`src/rtl/serial_word_loader.sv`:
```
// -----------------------------------------------------------------------------
// serial_word_loader
//
// Purpose:
//   Upstream stage for a WIDTH-bit load-enabled register (Register32bits).
//   Assembles a serial bit stream, MSB first, into a WIDTH-bit word and then
//   presents it on D with a one-cycle load strobe (enable). The strobe is
//   gated by a ready signal from the downstream side. The finished word is
//   held until downstream accepts it. Accepted words are counted.
//
// Ports:
//   clk         in   1      system clock, all state changes on rising edge
//   reset       in   1      synchronous, active-high reset (highest priority)
//   start       in   1      begin, or restart, assembly of a new word
//   bit_in      in   1      serial data bit, MSB first
//   bit_valid   in   1      bit_in is valid this cycle (used in SHIFT only)
//   load_ready  in   1      downstream may load this cycle
//   D           out  WIDTH  assembled word, feeds the register's D input
//   enable      out  1      load strobe, feeds the register's enable input
//   busy        out  1      high while in SHIFT or LOAD
//   word_count  out  CNT_W  words loaded since reset, wraps silently
// -----------------------------------------------------------------------------
module serial_word_loader #(
    parameter int WIDTH = 32,
    parameter int CNT_W = 8
) (
    input  logic             clk,
    input  logic             reset,
    input  logic             start,
    input  logic             bit_in,
    input  logic             bit_valid,
    input  logic             load_ready,
    output logic [WIDTH-1:0] D,
    output logic             enable,
    output logic             busy,
    output logic [CNT_W-1:0] word_count
);

    // Bit counter only needs to reach WIDTH-1; the final shift moves to LOAD.
    localparam int BCNT_W = (WIDTH > 1) ? $clog2(WIDTH) : 1;
    localparam logic [BCNT_W-1:0] LAST_BIT = BCNT_W'(WIDTH - 1);

    typedef enum logic [1:0] {
        ST_IDLE  = 2'd0,
        ST_SHIFT = 2'd1,
        ST_LOAD  = 2'd2
    } state_t;

    state_t             r_state;
    logic [WIDTH-1:0]   r_shift;
    logic [BCNT_W-1:0]  r_bit_cnt;
    logic [CNT_W-1:0]   r_word_count;
    logic               w_enable;

    // The strobe must be combinational so the register captures D in the very
    // cycle downstream signals ready. A simultaneous start wins and drops the
    // pending word, so it suppresses the strobe.
    assign w_enable = (r_state == ST_LOAD) & load_ready & ~start;

    assign enable     = w_enable;
    assign busy       = (r_state != ST_IDLE);
    assign D          = r_shift;
    assign word_count = r_word_count;

    // Word assembly FSM, shift register, bit counter and loaded-word counter.
    always_ff @(posedge clk) begin
        if (reset) begin
            r_state      <= ST_IDLE;
            r_shift      <= '0;
            r_bit_cnt    <= '0;
            r_word_count <= '0;
        end else if (start) begin
            // Start and restart behave identically in every state: any partial
            // or unloaded word is discarded, and a bit offered this cycle is
            // ignored because it belongs to the abandoned word.
            r_state      <= ST_SHIFT;
            r_shift      <= '0;
            r_bit_cnt    <= '0;
            r_word_count <= r_word_count;
        end else begin
            case (r_state)
                ST_IDLE: begin
                    r_state      <= ST_IDLE;
                    r_shift      <= r_shift;
                    r_bit_cnt    <= r_bit_cnt;
                    r_word_count <= r_word_count;
                end
                ST_SHIFT: begin
                    r_word_count <= r_word_count;
                    if (bit_valid) begin
                        r_shift   <= {r_shift[WIDTH-2:0], bit_in};
                        r_bit_cnt <= r_bit_cnt + 1'b1;
                        if (r_bit_cnt == LAST_BIT) begin
                            r_state <= ST_LOAD;
                        end else begin
                            r_state <= ST_SHIFT;
                        end
                    end else begin
                        // Stall: no timeout, the word simply waits for more bits.
                        r_state   <= ST_SHIFT;
                        r_shift   <= r_shift;
                        r_bit_cnt <= r_bit_cnt;
                    end
                end
                ST_LOAD: begin
                    // D stays frozen until the word is accepted or abandoned.
                    r_shift   <= r_shift;
                    r_bit_cnt <= r_bit_cnt;
                    if (w_enable) begin
                        r_state      <= ST_IDLE;
                        r_word_count <= r_word_count + 1'b1;
                    end else begin
                        r_state      <= ST_LOAD;
                        r_word_count <= r_word_count;
                    end
                end
                default: begin
                    r_state      <= ST_IDLE;
                    r_shift      <= r_shift;
                    r_bit_cnt    <= r_bit_cnt;
                    r_word_count <= r_word_count;
                end
            endcase
        end
    end

endmodule

```
`config.mk`:
```
export PLATFORM = ihp-sg13g2
export DESIGN_NAME = serial_word_loader
export DESIGN_NICKNAME = d
export VERILOG_FILES = /design/src/rtl/serial_word_loader.sv
export SDC_FILE = /design/constraint.sdc
export NUM_CORES = 1
export LEC_CHECK = 0
export BUFFER_PORTS_ARGS = -buffer_cell sg13g2_buf_2
export CELL_PAD_IN_SITES_DETAIL_PLACEMENT = 0
export CELL_PAD_IN_SITES_GLOBAL_PLACEMENT = 1
export CORE_MARGIN = 20
export CORE_UTILIZATION = 35
export CTS_CLUSTER_SIZE = 4
export DETAILED_ROUTE_END_ITERATION = 10
export GPL_TIMING_DRIVEN = 0
export PLACE_DENSITY = 0.79
export REMOVE_ABC_BUFFERS = 1
export SLEW_MARGIN = 20
export SYNTH_ARGS = -nofsm -noshare
export SYNTH_HDL_FRONTEND = slang
export SYNTH_SLANG_ARGS = --single-unit
```
`constraint.sdc`:
```
create_clock -name clk -period 1.1 [get_ports clk]
set_input_delay 0.22 -clock clk [delete_from_list [all_inputs] [get_ports clk]]
set_output_delay 0.22 -clock clk [all_outputs]
set_load 0.01 [all_outputs]
```
## Word level (Yosys, flattened, before mapping)

Index checks and enable logic that the tools add are counted.

| operators by class | value |
|---|---|
| $add $sub $neg | 2 |
| eq/ne operators | 3 |
| multiplexer cells | 5 |
| bitwise gates (word level) | 3 |
| reduce and logical (&&, ||, !) cells | 4 |

Operator list:

| cell | number |
|---|---|
| adder 8 x 1 -> 8 bit (second input constant) | 1 |
| two-way mux 2 bit | 3 |
| adder 5 x 1 -> 5 bit (second input constant) | 1 |
| == test 5 bit (second input constant) | 1 |
| case mux 2 bit (2 select lines) | 1 |
| AND reduction 3 bit | 1 |
| bitwise AND 1 bit | 2 |
| == test 2 x 1 -> 1 bit (second input constant) | 1 |
| == test 2 bit (second input constant) | 1 |
| AND reduction 2 bit | 1 |
| nonzero test 2 bit | 1 |
| OR reduction 2 bit | 1 |
| two-way mux 1 bit | 1 |
| NOT 1 bit | 1 |

| storage, ports and cells | value |
|---|---|
| flip-flop bits (word level) | 47 |
| output and inout bits | 42 |

## Logic depth before layout (Yosys ltp)

Gate-level depths: netlist (run 1).

| depth | value |
|---|---|
| word-level depth | 6 |
| gate-level depth with buffers | 6 |

## Least setup slack after synthesis (run 1)

Ideal clock, no wire load.

| path | value |
|---|---|
| path kind | reg2reg |
| from | register r_word_count[1], in the netlist word_count[1] |
| to | register r_word_count[6], in the netlist word_count[6] |
| library setup time | 119 ps |
| arrival | 754 ps |
| data required time | 981 ps |
| slack | 226 ps |
| stages on the path, launching flop included | 5 |
| buffers on the path | 0 |
| path through | dfrbpq_1 nand4_1 nor4_1 xnor2_1 nor2_1 |

| on the way | value |
|---|---|
| longest elaborated chain between the ends | 1 |

Ends and longest elaborated chain:

| what | line | text |
|---|---|---|
| start, declared | 52 | `logic [CNT_W-1:0] r_word_count;` |
| start signal, assigned | 79 | `r_word_count <= r_word_count;` |
| start signal, assigned | 86 | `r_word_count <= r_word_count;` |
| start signal, assigned | 89 | `r_word_count <= r_word_count;` |
| adder 8 x 1 -> 8 bit | 111 | `r_word_count <= r_word_count + 1'b1;` |

Every way passes these cells.
A chain may end at the register's enable or synchronous reset.

## Worst setup path after layout (run 1)

| path | value |
|---|---|
| from | register r_state[0] |
| to | register r_shift[25], in the netlist D[25] |

| on the way | value |
|---|---|
| longest elaborated chain between the ends | 2 |

Ends and longest elaborated chain:

| what | line | text |
|---|---|---|
| start, declared | 49 | `state_t r_state;` |
| start signal, assigned | 68 | `r_state <= ST_IDLE;` |
| start signal, assigned | 76 | `r_state <= ST_SHIFT;` |
| start signal, assigned | 83 | `r_state <= ST_IDLE;` |
| == test 2 x 1 -> 1 bit | 81 | `case (r_state)` |
| AND reduction 2 bit (no line) | - |  |
| end signal, assigned | 84 | `r_shift <= r_shift;` |
| end signal, assigned | 91 | `r_shift <= {r_shift[WIDTH-2:0], bit_in};` |
| end signal, assigned | 101 | `r_shift <= r_shift;` |
| end, declared | 50 | `logic [WIDTH-1:0] r_shift;` |

Every way passes these cells.

==> key figures, run 1 <==
Final layout
  – Layout Cells excl Fill: 330
  – Nets: 337
  – Final Instance Area: 4770 um^2
  – Commonest cells after routing, fill and taps aside: nand2_1 (67), buf_2 (54), dfrbpq_1 (47), tiehi (47), a21oi_1 (33)
  – Leading cell type in the layout, fill and taps excluded: nand2_1
  – Share of cells above drive strength 1: a little over a fifth
  – # diodes: 0
  – Area growth syn-to-layout: 24.4%

Timing
  – Min Clock Period, post-route: roughly 1 ns
  – Fin Clk Skew: approximately 0.0037 ns
  – Final Setup Violations: 0
  – Worst-Margin Slew: 0.197 ns
  – Max-slew violations: 0
  – Final period util: between 90% and 100%
  – Fmax achieved: roughly 1 GHz
  – Slew margin rel.: roughly 92%
  – Final Hold Viols: 0
  – RSZ-0062 raised after global routing: no
  – Setup tns final: 0 ns
  – Max-fanout violation count: 0
  – Hold Slack: ~0.13 ns

Synth
  – Post-synth top area share: about three fifths
  – Cell Area, Synth: roughly 3800 um^2
  – Yosys reg bits: between 40 and 50
  – Syn_area_per_cell: 17.4 um^2
  – Synthesized instance count: between 200 and 250
  – Synth area leader: dfrbpq_1
  – Library cells used by synthesis: 23
  – Synth warn: 1
  – Seq/Total Area, Yosys: about three fifths
  – Area contributors post-synth: dfrbpq_1 (60%), nand2_1 (13%), a21oi_1 (7.8%)

Global routing
  – Layer with the highest usage: Metal2
  – Grt Metal2 use: 11.6%
  – Metal4 GRT Util: 0%
  – Vias in the first global route: between 1500 and 2000
  – Largest net degree at the start of global routing: 9
  – First-pass GRT wire length: about 11 mm
  – Remaining global-route overflow: 0
  – Total GRT Usage: approximately 4.7%
  – Initial antenna violation count: 0
  – Metal3 usage: under 10%

Critical path
  – Setup crit start kind: register
  – Worst-path maximum fanout: 8
  – Arr. time, crit path: between 1 and 1.5 ns
  – Slowest CP cell: dfrbpq_1
  – Crit-path cells: nor2b_2 -> and2_2 -> buf_2 -> buf_4 -> nand2_1 -> a21oi_1
  – Worst setup EP type: register
  – CP Class: register to register
  – Crit-path max cell delay: around 0.21 ns
  – Worst Path Required: around 1.2 ns

Placement
  – Cell Area, Placed: 4570 um^2
  – Gp weighted congestion: around 0.51
  – # placed instances: roughly 320
  – Detailed placement HPWL: between 5 and 6 mm
  – I/O Buffers: between 40 and 50

Detailed routing
  – Iter 0 DRT Violations: ~100
  – Pre-antenna DRT Iters: 4
  – WL/cell: 20.8 um
  – Vias: about 1700
  – Antenna Violating Nets Remaining: 0
  – Drt total wl: roughly 6.9 mm
  – DRC violations left: 0
  – Vias per inst: a little over 5

Die
  – Site row count: 26
  – Die H: about 140 um
  – DIE WIDTH: 145 um
  – Initial Util: between 30% and 40%
  – Die area: approximately 21000 um^2
  – Ports: 48
  – Core area: around 10000 um^2
  – Tap Count: 0

Run status
  – Status: completed

Job
  – Total of max-cap violations: 0

Min path
  – Min-delay worst type: primary input to register

CTS
  – Cts hold-fix bufs: 0
  – Clock transition at the registers of the reported paths: 0.04 ns
  – Root Driver: buf_4
  – H-Tree Depth: 3
  – Clock Tree Buf Depth: 2
  – Clock Latency Late Sink: 0.23 ns
  – Total CTS buffers: 9
  – Clock sinks: 47
  – CTS tree: done

Pwr
  – Total power: just over 3 mW
  – Leakage power: about 360 nW
  – Pwr dens: 644 nW/um^2
  – VDD IR max: between 0.007 and 0.008 V
[cells in the mapped netlist, drive strengths merged]
cell type / n
a21oi: 33
a22oi: 1
and2: 2
and3: 1
buf: 13
dfrbpq: 47
inv: 4
nand2: 67
nand2b: 2
nand3: 2
nand3b: 1
nand4: 4
nor2: 18
nor2b: 3
nor3: 3
nor4: 3
or2: 2
tiehi: 1
xnor2: 10
xor2: 3
[final cells by class]
type / instances / area (um^2)
timing repair buffer: 67 / 613
inverter: 4 / 21.8
clock inverter: 1 / 5.44
multi-input combinational: 155 / 1360
clock buffer: 9 / 131
fill: 623 / 5460
sequential: 47 / 2300
tie: 47 / 341
[report_power, final]
part	internal, mW	total (mW)	switching, mW
sequential	2.31	2.31	0.00224
combinational	0.0317	0.104	0.0726
clock	0.303	0.661	0.357
total	2.64	3.08	0.432
[flip-flops by register name, indices dropped and copies added (netlist names)]
signal	flops
r_bit_cnt	5
r_state	2
D	32
word_count	8
[through the flow]
stage               utilization, %  worst slack, ns
floorplan                        -           -0.371
CTS                           46.0           0.0166
detailed placement            44.6           -0.200
global route                  46.6           0.0110
global placement              43.3            -1.01
finish                        46.6            0.101
[per-layer routing]
layer | wire [um] | vias to the layer above
Metal3 | 3270 | 14
Metal4 | 69 | 0
Metal5 | 0 | -
Metal1 | - | 923
Metal2 | 3530 | 739
[critical path: cells and delay by family, from the launching register on]
| family | cells | cell delay [ns] |
|---|---|---|
| simple gates | 3 | 0.33 |
| buf+inv | 2 | 0.24 |
| flops | 1 | 0.21 |
| compound gates | 1 | 0.08 |
[final timing paths]
| kind | startpoint | end | slack [ns] | cells past startpoint |
|---|---|---|---|---|
| setup / recovery | r_state[0]$_SDFF_PP0_ | D[25]$_SDFFE_PP0P_ | 0.10 | 6 |
| hold / removal | reset | word_count[5]$_SDFFE_PP0P_ | 0.13 | 2 |
| setup reg to reg | r_state[0]$_SDFF_PP0_ | D[25]$_SDFFE_PP0P_ | 0.10 | 6 |
| hold reg to reg | D[31]$_SDFFE_PP0P_ | D[31]$_SDFFE_PP0P_ | 0.30 | 2 |
[logic make-up (layout without fill, tap and decap cells)]
kind of cell / Yosys count / after routing / synth area share [%]
AO/OA/AOI/OAI: 34 / 34 / 8.08
flip-flops: 47 / 47 / 60.0
other: 1 / 47 / 0.189
XOR/XNOR: 13 / 13 / 4.92
AND/OR/NAND/NOR: 108 / 108 / 22.0
buffers and inverters: 17 / 81 / 4.78
[what timing repair did]
item                                    in CTS  in global routing
setup buffers                                0                  3
endpoints found under the setup margin      22                 35
pin swaps                                    0                  1
resized for setup                            6                 11
gates cloned                                 0                  0
Power figures use the tool's default switching activity.
==> run 2: changes to the inputs <==
--- a/config.mk
+++ b/config.mk
@@ -13,7 +13,7 @@
 export CTS_CLUSTER_SIZE = 4
 export DETAILED_ROUTE_END_ITERATION = 10
 export GPL_TIMING_DRIVEN = 0
-export PLACE_DENSITY = 0.79
+export PLACE_DENSITY_LB_ADDON = 0.05
 export REMOVE_ABC_BUFFERS = 1
 export SLEW_MARGIN = 20
 export SYNTH_ARGS = -nofsm -noshare
==> run 2 against run 1 <==
  * Die area unchanged
  * Flip-flop and latch count unchanged
  * Clock power increased by 2%
  * Critical path depth unchanged
  * Worst setup slack got worse by 0.024 ns
  * Routed wire length increased by 2.1%
  * Cell count decreased by 0.61%
  * Power increased by 0.37%
  * Design area decreased by 0.46%
  * Global-route usage increased by 0.094 points
  * Fmax decreased by 2.4%
  * Register-to-register slack got worse by 0.02 ns
==> key figures, run 2 (synthesis gave the netlist of run 1 again) <==
Die
  – Initial Util: 37.5% (unchanged)
  – Ports: 48 (unchanged)
  – Site row count: 26 (unchanged)
  – DIE WIDTH: 145 um (unchanged)
  – Die H: 145 um (unchanged)
  – Tap Count: 0 (unchanged)
  – Die area: 20900 um^2 (unchanged)
  – Core area: 10200 um^2 (unchanged)

Min path
  – Worst hold path depth: 2 (unchanged)
  – Worst hold path endpoint: word_count[6]$_SDFFE_PP0P_ (was word_count[5]$_SDFFE_PP0P_)
  – Hold Startpoint: reset (unchanged)
  – Min-delay worst type: primary input to register (unchanged)

Run status
  – Status: completed (unchanged)

Pwr
  – Pwr dens: 650 nW/um^2 (was 644 nW/um^2)
  – Leakage power: 352 nW (was 357 nW)
  – VDD IR max: 0.00746 V (was 0.00715 V)

Timing
  – Fmax achieved: 0.978 GHz (was 1.00 GHz)
  – Slew margin rel.: 92.9% (was 92.2%)
  – Max-slew violations: 0 (unchanged)
  – Worst-Margin Slew: 0.179 ns (was 0.197 ns)
  – Fin Clk Skew: 0.00524 ns (was 0.00375 ns)
  – Final worst setup slack: 0.0770 ns (was 0.101 ns)
  – Final Hold Viols: 0 (unchanged)
  – Final Setup Violations: 0 (unchanged)
  – Min Clock Period, post-route: 1.02 ns (was 0.999 ns)
  – Max-fanout violation count: 0 (unchanged)
  – RSZ-0062 raised after global routing: no (unchanged)
  – Final period util: 93.0% (was 90.8%)

Detailed routing
  – Wl on Metal2: 3.57 mm (was 3.53 mm)
  – Vias: 1604 (was 1676)
  – Metal3 routed WL: 3.35 mm (was 3.27 mm)
  – Antenna Violating Nets Remaining: 0 (unchanged)
  – Iter 0 DRT Violations: 71 (was 98)
  – Wire length on Metal4: 84 um (was 69 um)
  – Drt total wl: 7.01 mm (was 6.87 mm)
  – Pre-antenna DRT Iters: 4 (unchanged)
  – DRC violations left: 0 (unchanged)
  – Vias per inst: 4.89 (was 5.08)
  – WL/cell: 21.4 um (was 20.8 um)

CTS
  – H-Tree Depth: 3 (unchanged)
  – Clock transition at the registers of the reported paths: 0.05 ns (was 0.04 ns)
  – Root Driver: buf_4 (unchanged)
  – Clock Latency Late Sink: 0.23 ns (about the same)
  – Clock sinks: 47 (unchanged)
  – Total CTS buffers: 9 (unchanged)
  – CTS tree: done (unchanged)
  – Clock Tree Buf Depth: 2 (unchanged)

Global routing
  – Remaining global-route overflow: 0 (unchanged)
  – First-pass GRT wire length: 11.1 mm (was 10.8 mm)
  – Total GRT Usage: 4.80% (was 4.71%)
  – Initial antenna violation count: 0 (unchanged)
  – Largest net degree at the start of global routing: 9 (unchanged)
  – Vias in the first global route: 1741 (was 1699)

Critical path
  – Worst r2r src: r_state[0]$_SDFF_PP0_ (unchanged)
  – Instance count on the critical path: 6 (unchanged)
  – Reg2reg end: D[12]$_SDFFE_PP0P_ (was D[25]$_SDFFE_PP0P_)
  – Slowest CP cell: dfrbpq_1 (unchanged)
  – WP buf/inv: 2 (unchanged)
  – Worst Path Required: 1.20 ns (about the same)
  – CP Class: register to register (unchanged)
  – Arr. time, crit path: 1.13 ns (was 1.10 ns)
  – Worst setup EP type: register (unchanged)
  – Cell family with most CP delay: simple AND/OR/NAND/NOR gates (unchanged)
  – Setup crit start kind: register (unchanged)
  – Reg2reg path depth: 6 (unchanged)
  – Worst path most repeated cell: buf_4
  – Reg2Reg Setup Slack: 0.08 ns (was 0.10 ns)
  – Crit-path cells: nor2b_1 -> and2_1 -> buf_4 -> buf_4 -> nand2_1 -> a21oi_1 (was nor2b_2 -> and2_2 -> buf_2 -> buf_4 -> nand2_1 -> a21oi_1)
  – Worst-path maximum fanout: 8 (unchanged)
  – Crit-path max cell delay: 0.21 ns (about the same)

Final layout
  – # diodes: 0 (unchanged)
  – Fin util: 46.4% (was 46.6%)
  – Share of cells above drive strength 1: 20.7% (was 21.5%)
  – Largest register FFs: 32 (unchanged)
  – Area growth syn-to-layout: 23.8% (was 24.4%)
  – Filler cell count: 647 (was 623)
  – Final Instance Area: 4750 um^2 (was 4770 um^2)
  – Commonest cells after routing, fill and taps aside: nand2_1 (67), buf_2 (53), dfrbpq_1 (47), tiehi (47), a21oi_1 (33) (was nand2_1 (67), buf_2 (54), dfrbpq_1 (47), tiehi (47), a21oi_1 (33))
  – Leading cell type in the layout, fill and taps excluded: nand2_1 (unchanged)
  – Nets: 335 (was 337)

Job
  – Total of max-cap violations: 0 (unchanged)

Placement
  – Detailed placement HPWL: 5.41 mm (was 5.42 mm)
  – Cell Area, Placed: 4560 um^2 (was 4570 um^2)
  – I/O Buffers: 47 (unchanged)
  – Dpl ws: -0.112 ns (was -0.200 ns)
  – Gp weighted congestion: 0.504 (was 0.510)
run 2: worst max-delay path by stage:
stage	start	slack, ns	to
after floorplan	bit_valid	-0.37	r_bit_cnt[3]$_SDFFE_PP0P_
after global placement	bit_valid	-1.09	r_bit_cnt[3]$_SDFFE_PP0P_
after detailed placement	reset	-0.11	D[23]$_SDFFE_PP0P_
after CTS	r_state[0]$_SDFF_PP0_	0.01	D[12]$_SDFFE_PP0P_
after global routing	r_state[0]$_SDFF_PP0_	0.002	D[13]$_SDFFE_PP0P_
final	r_state[0]$_SDFF_PP0_	0.08	D[12]$_SDFFE_PP0P_
run 2: layout make-up:
class	instances	area (um^2)	area share [%]
clock buffer	9	131	2.75
sequential	47	2300	48.5
inverter	4	21.8	0.458
tie	47	341	7.18
timing repair buffer	65	597	12.6
clock inverter	1	5.44	0.115
multi-input combinational	155	1350	28.5
run 2: layer usage:
metal / vias up / part of all wire, % / GRT usage (%)
Metal5: - / 0 / 0
Metal4: 0 / 1.2 / 0
Metal3: 12 / 48 / 8.03
Metal2: 672 / 51 / 11.6
Metal1: 920 / - / -
run 2: repair_timing:
action / 4_1_cts / 5_1_grt
setup buffers: 0 / 1
resized for setup: 4 / 11
pin swaps: 0 / 1
setup endpoints to repair: 24 / 29
hold buffers: 0 / 0
run 2: power breakdown:
part / switching, mW / internal [mW]
logic: 0.0729 / 0.0301
clock network: 0.371 / 0.304
registers: 0.00225 / 2.31
run 2: through the flow:
stage	power (mW)	std cells	hold slack (ns)	TNS (ns)
final	3.09	328	0.129	0
after global routing	3.20	328	0.113	0
after CTS	3.12	327	0.124	0
after detailed placement	2.44	317	0.296	-2.39
after global placement	2.42	300	0.291	-33.62
after floorplan	2.39	253	0.276	-7.77
==> run 3: changes to the inputs <==
--- a/config.mk
+++ b/config.mk
@@ -8,8 +8,7 @@
 export BUFFER_PORTS_ARGS = -buffer_cell sg13g2_buf_2
 export CELL_PAD_IN_SITES_DETAIL_PLACEMENT = 0
 export CELL_PAD_IN_SITES_GLOBAL_PLACEMENT = 1
-export CORE_MARGIN = 20
-export CORE_UTILIZATION = 35
+export CORE_UTILIZATION = 43
 export CTS_CLUSTER_SIZE = 4
 export DETAILED_ROUTE_END_ITERATION = 10
 export GPL_TIMING_DRIVEN = 0
@@ -19,3 +18,4 @@
 export SYNTH_ARGS = -nofsm -noshare
 export SYNTH_HDL_FRONTEND = slang
 export SYNTH_SLANG_ARGS = --single-unit
+export TNS_END_PERCENT = 20
==> run 3 against run 2 <==
  * Clock skew down 0.0032 ns
  * Highest routed layer unchanged
  * Cell count is 0.91% higher
  * Power shrank 0.71%
  * Global-route usage increased by 1.0 points
  * Flip-flop and latch count did not move
  * Fmax is 0.61% lower
==> key figures, run 3 (synthesis gave the netlist of run 1 again) <==
Run status
  – Status: completed (unchanged)

Die
  – Initial Util: 45.0% (was 37.5%)
  – Die H: 129 um (was 145 um)
  – Tap Count: 0 (unchanged)
  – Core area: 8530 um^2 (was 10200 um^2)
  – Ports: 48 (unchanged)
  – Site row count: 24 (was 26)
  – Die area: 16800 um^2 (was 20900 um^2)
  – DIE WIDTH: 129 um (was 145 um)

Timing
  – Fmax achieved: 0.972 GHz (was 0.978 GHz)
  – Fin Clk Skew: 0.00208 ns (was 0.00524 ns)
  – Max-fanout violation count: 0 (unchanged)
  – Final Setup Violations: 0 (unchanged)
  – Min Clock Period, post-route: 1.03 ns (was 1.02 ns)
  – Max-slew violations: 0 (unchanged)
  – Slew margin rel.: 92.7% (was 92.9%)
  – RSZ-0062 raised after global routing: yes (was no)
  – Final period util: 93.6% (was 93.0%)
  – Worst-Margin Slew: 0.184 ns (was 0.179 ns)
  – Final Hold Viols: 0 (unchanged)

Detailed routing
  – Iter 0 DRT Violations: 49 (was 71)
  – Wl on Metal2: 3.87 mm (was 3.57 mm)
  – Vias: 1588 (was 1604)
  – WL/cell: 19.9 um (was 21.4 um)
  – Pre-antenna DRT Iters: 4 (unchanged)
  – Antenna Violating Nets Remaining: 0 (unchanged)
  – Drt total wl: 6.60 mm (was 7.01 mm)
  – DRC violations left: 0 (unchanged)
  – Wire length on Metal4: 18 um (was 84 um)
  – Vias per inst: 4.80 (was 4.89)
  – Metal3 routed WL: 2.71 mm (was 3.35 mm)

Global routing
  – First-pass GRT wire length: 10.5 mm (was 11.1 mm)
  – Remaining global-route overflow: 0 (unchanged)
  – Vias in the first global route: 1667 (was 1741)
  – Largest net degree at the start of global routing: 9 (unchanged)
  – Initial antenna violation count: 0 (unchanged)
  – Total GRT Usage: 5.80% (was 4.80%)

Min path
  – Min-delay worst type: primary input to register (unchanged)
  – Worst hold path depth: 2 (unchanged)

Critical path
  – Worst-path maximum fanout: 5 (was 8)
  – Worst setup EP type: output pin (was register)
  – Worst Path Required: 0.88 ns (was 1.20 ns)
  – Arr. time, crit path: 0.81 ns (was 1.13 ns)
  – Setup crit start kind: register (unchanged)
  – CP Class: register to output pin (was register to register)
  – Reg2reg path depth: 6 (unchanged)

Final layout
  – Fin util: 55.8% (was 46.4%)
  – Commonest cells after routing, fill and taps aside: nand2_1 (67), buf_2 (51), dfrbpq_1 (47), tiehi (47), a21oi_1 (33) (was nand2_1 (67), buf_2 (53), dfrbpq_1 (47), tiehi (47), a21oi_1 (33))
  – Sequential Area: 2300 um^2 (unchanged)
  – Area growth syn-to-layout: 24.2% (was 23.8%)
  – Layout Cells excl Fill: 331 (was 328)
  – Filler cell count: 503 (was 647)
  – Leading cell type in the layout, fill and taps excluded: nand2_1 (unchanged)
  – Nets: 338 (was 335)
  – Largest register FFs: 32 (unchanged)
  – # diodes: 0 (unchanged)
  – Area taken by multi-input logic gates: 1360 um^2 (was 1350 um^2)
  – Share of cells above drive strength 1: 19.6% (was 20.7%)

CTS
  – Clock Latency Late Sink: 0.23 ns (about the same)
  – Clock transition at the registers of the reported paths: 0.04 ns (was 0.05 ns)
  – H-Tree Depth: 3 (unchanged)
  – Clock sinks: 47 (unchanged)
  – Clock Tree Buf Depth: 2 (unchanged)
  – Total CTS buffers: 9 (unchanged)
  – CTS tree: done (unchanged)
  – Root Driver: buf_4 (unchanged)

Pwr
  – VDD IR max: 0.00585 V (was 0.00746 V)
  – Pwr dens: 643 nW/um^2 (was 650 nW/um^2)
  – Leakage power: 248 nW (was 352 nW)
  – Total power: 3.07 mW (was 3.09 mW)

Placement
  – Gp weighted congestion: 0.485 (was 0.504)
  – Detailed placement HPWL: 5.20 mm (was 5.41 mm)
  – # placed instances: 320 (was 317)
  – I/O Buffers: 47 (unchanged)

Job
  – Total of max-cap violations: 0 (unchanged)
-- run 3: cell types whose count changed in the layout (fill, tap and decap cells not counted) --
cell,delta
nor3_1,-1
buf_1,+6
buf_2,-2
nor2_1,+1
nor2_2,-1
buf_4,-1
nor3_2,+1
-- run 3: repair_timing --
action / 4_1_cts / 5_1_grt
endpoints found under the setup margin: 9 / 26
resized for setup: 3 / 8
hold endpoints to repair: 0 / 0
setup buffers: 0 / 1
pin swaps: 0 / 1
hold buffers: 0 / 0
-- run 3: final timing paths --
check | start | to | slack [ns]
min reg2reg | D[31]$_SDFFE_PP0P_ | D[31]$_SDFFE_PP0P_ | 0.31
max reg2reg | r_state[0]$_SDFF_PP0_ | D[5]$_SDFFE_PP0P_ | 0.10
max | r_state[0]$_SDFF_PP0_ | enable | 0.07
min | reset | word_count[5]$_SDFFE_PP0P_ | 0.13
-- run 3: where the power goes --
| group | total, mW | switching (mW) | internal [mW] |
|---|---|---|---|
| registers | 2.31 | 0.00211 | 2.31 |
| clock network | 0.652 | 0.349 | 0.303 |
| logic | 0.102 | 0.0723 | 0.0298 |
-- run 3: layer usage --
metal	vias to the layer above	share of wire [%]	track usage, %
Metal1	924	-	-
Metal2	658	59	15.6
Metal3	6	41	8.50
Metal4	0	0.27	0
Metal5	-	0	0
-- run 3: final cells by class --
type,instances,area share [%]
clock buffers,9,2.74
clock inverters,1,0.114
tie cells,47,7.16
repair buffers,68,12.8
flip-flops and latches,47,48.3
multi-input cells,155,28.5
inverters,4,0.457
-- run 3: critical path, cell delays in order (launching register included) --
cell	delay [ns]
dfrbpq_1	0.20
nand2b_2	0.15
nor2_1	0.12
buf_2	0.12
-- run 3: per-stage QoR --
step	instance area (um^2)	TNS [ns]	worst slack, ns	hold slack [ns]
2_1_floorplan	4010	-7.77	-0.371	0.276
3_3_place_gp	4440	-31.77	-1.03	0.290
3_5_place_dp	4580	-0.849	-0.132	0.296
4_1_cts	4720	0	0.000857	0.119
5_1_grt	4770	-0.158	-0.0249	0.109
6_report	4770	0	0.0708	0.132
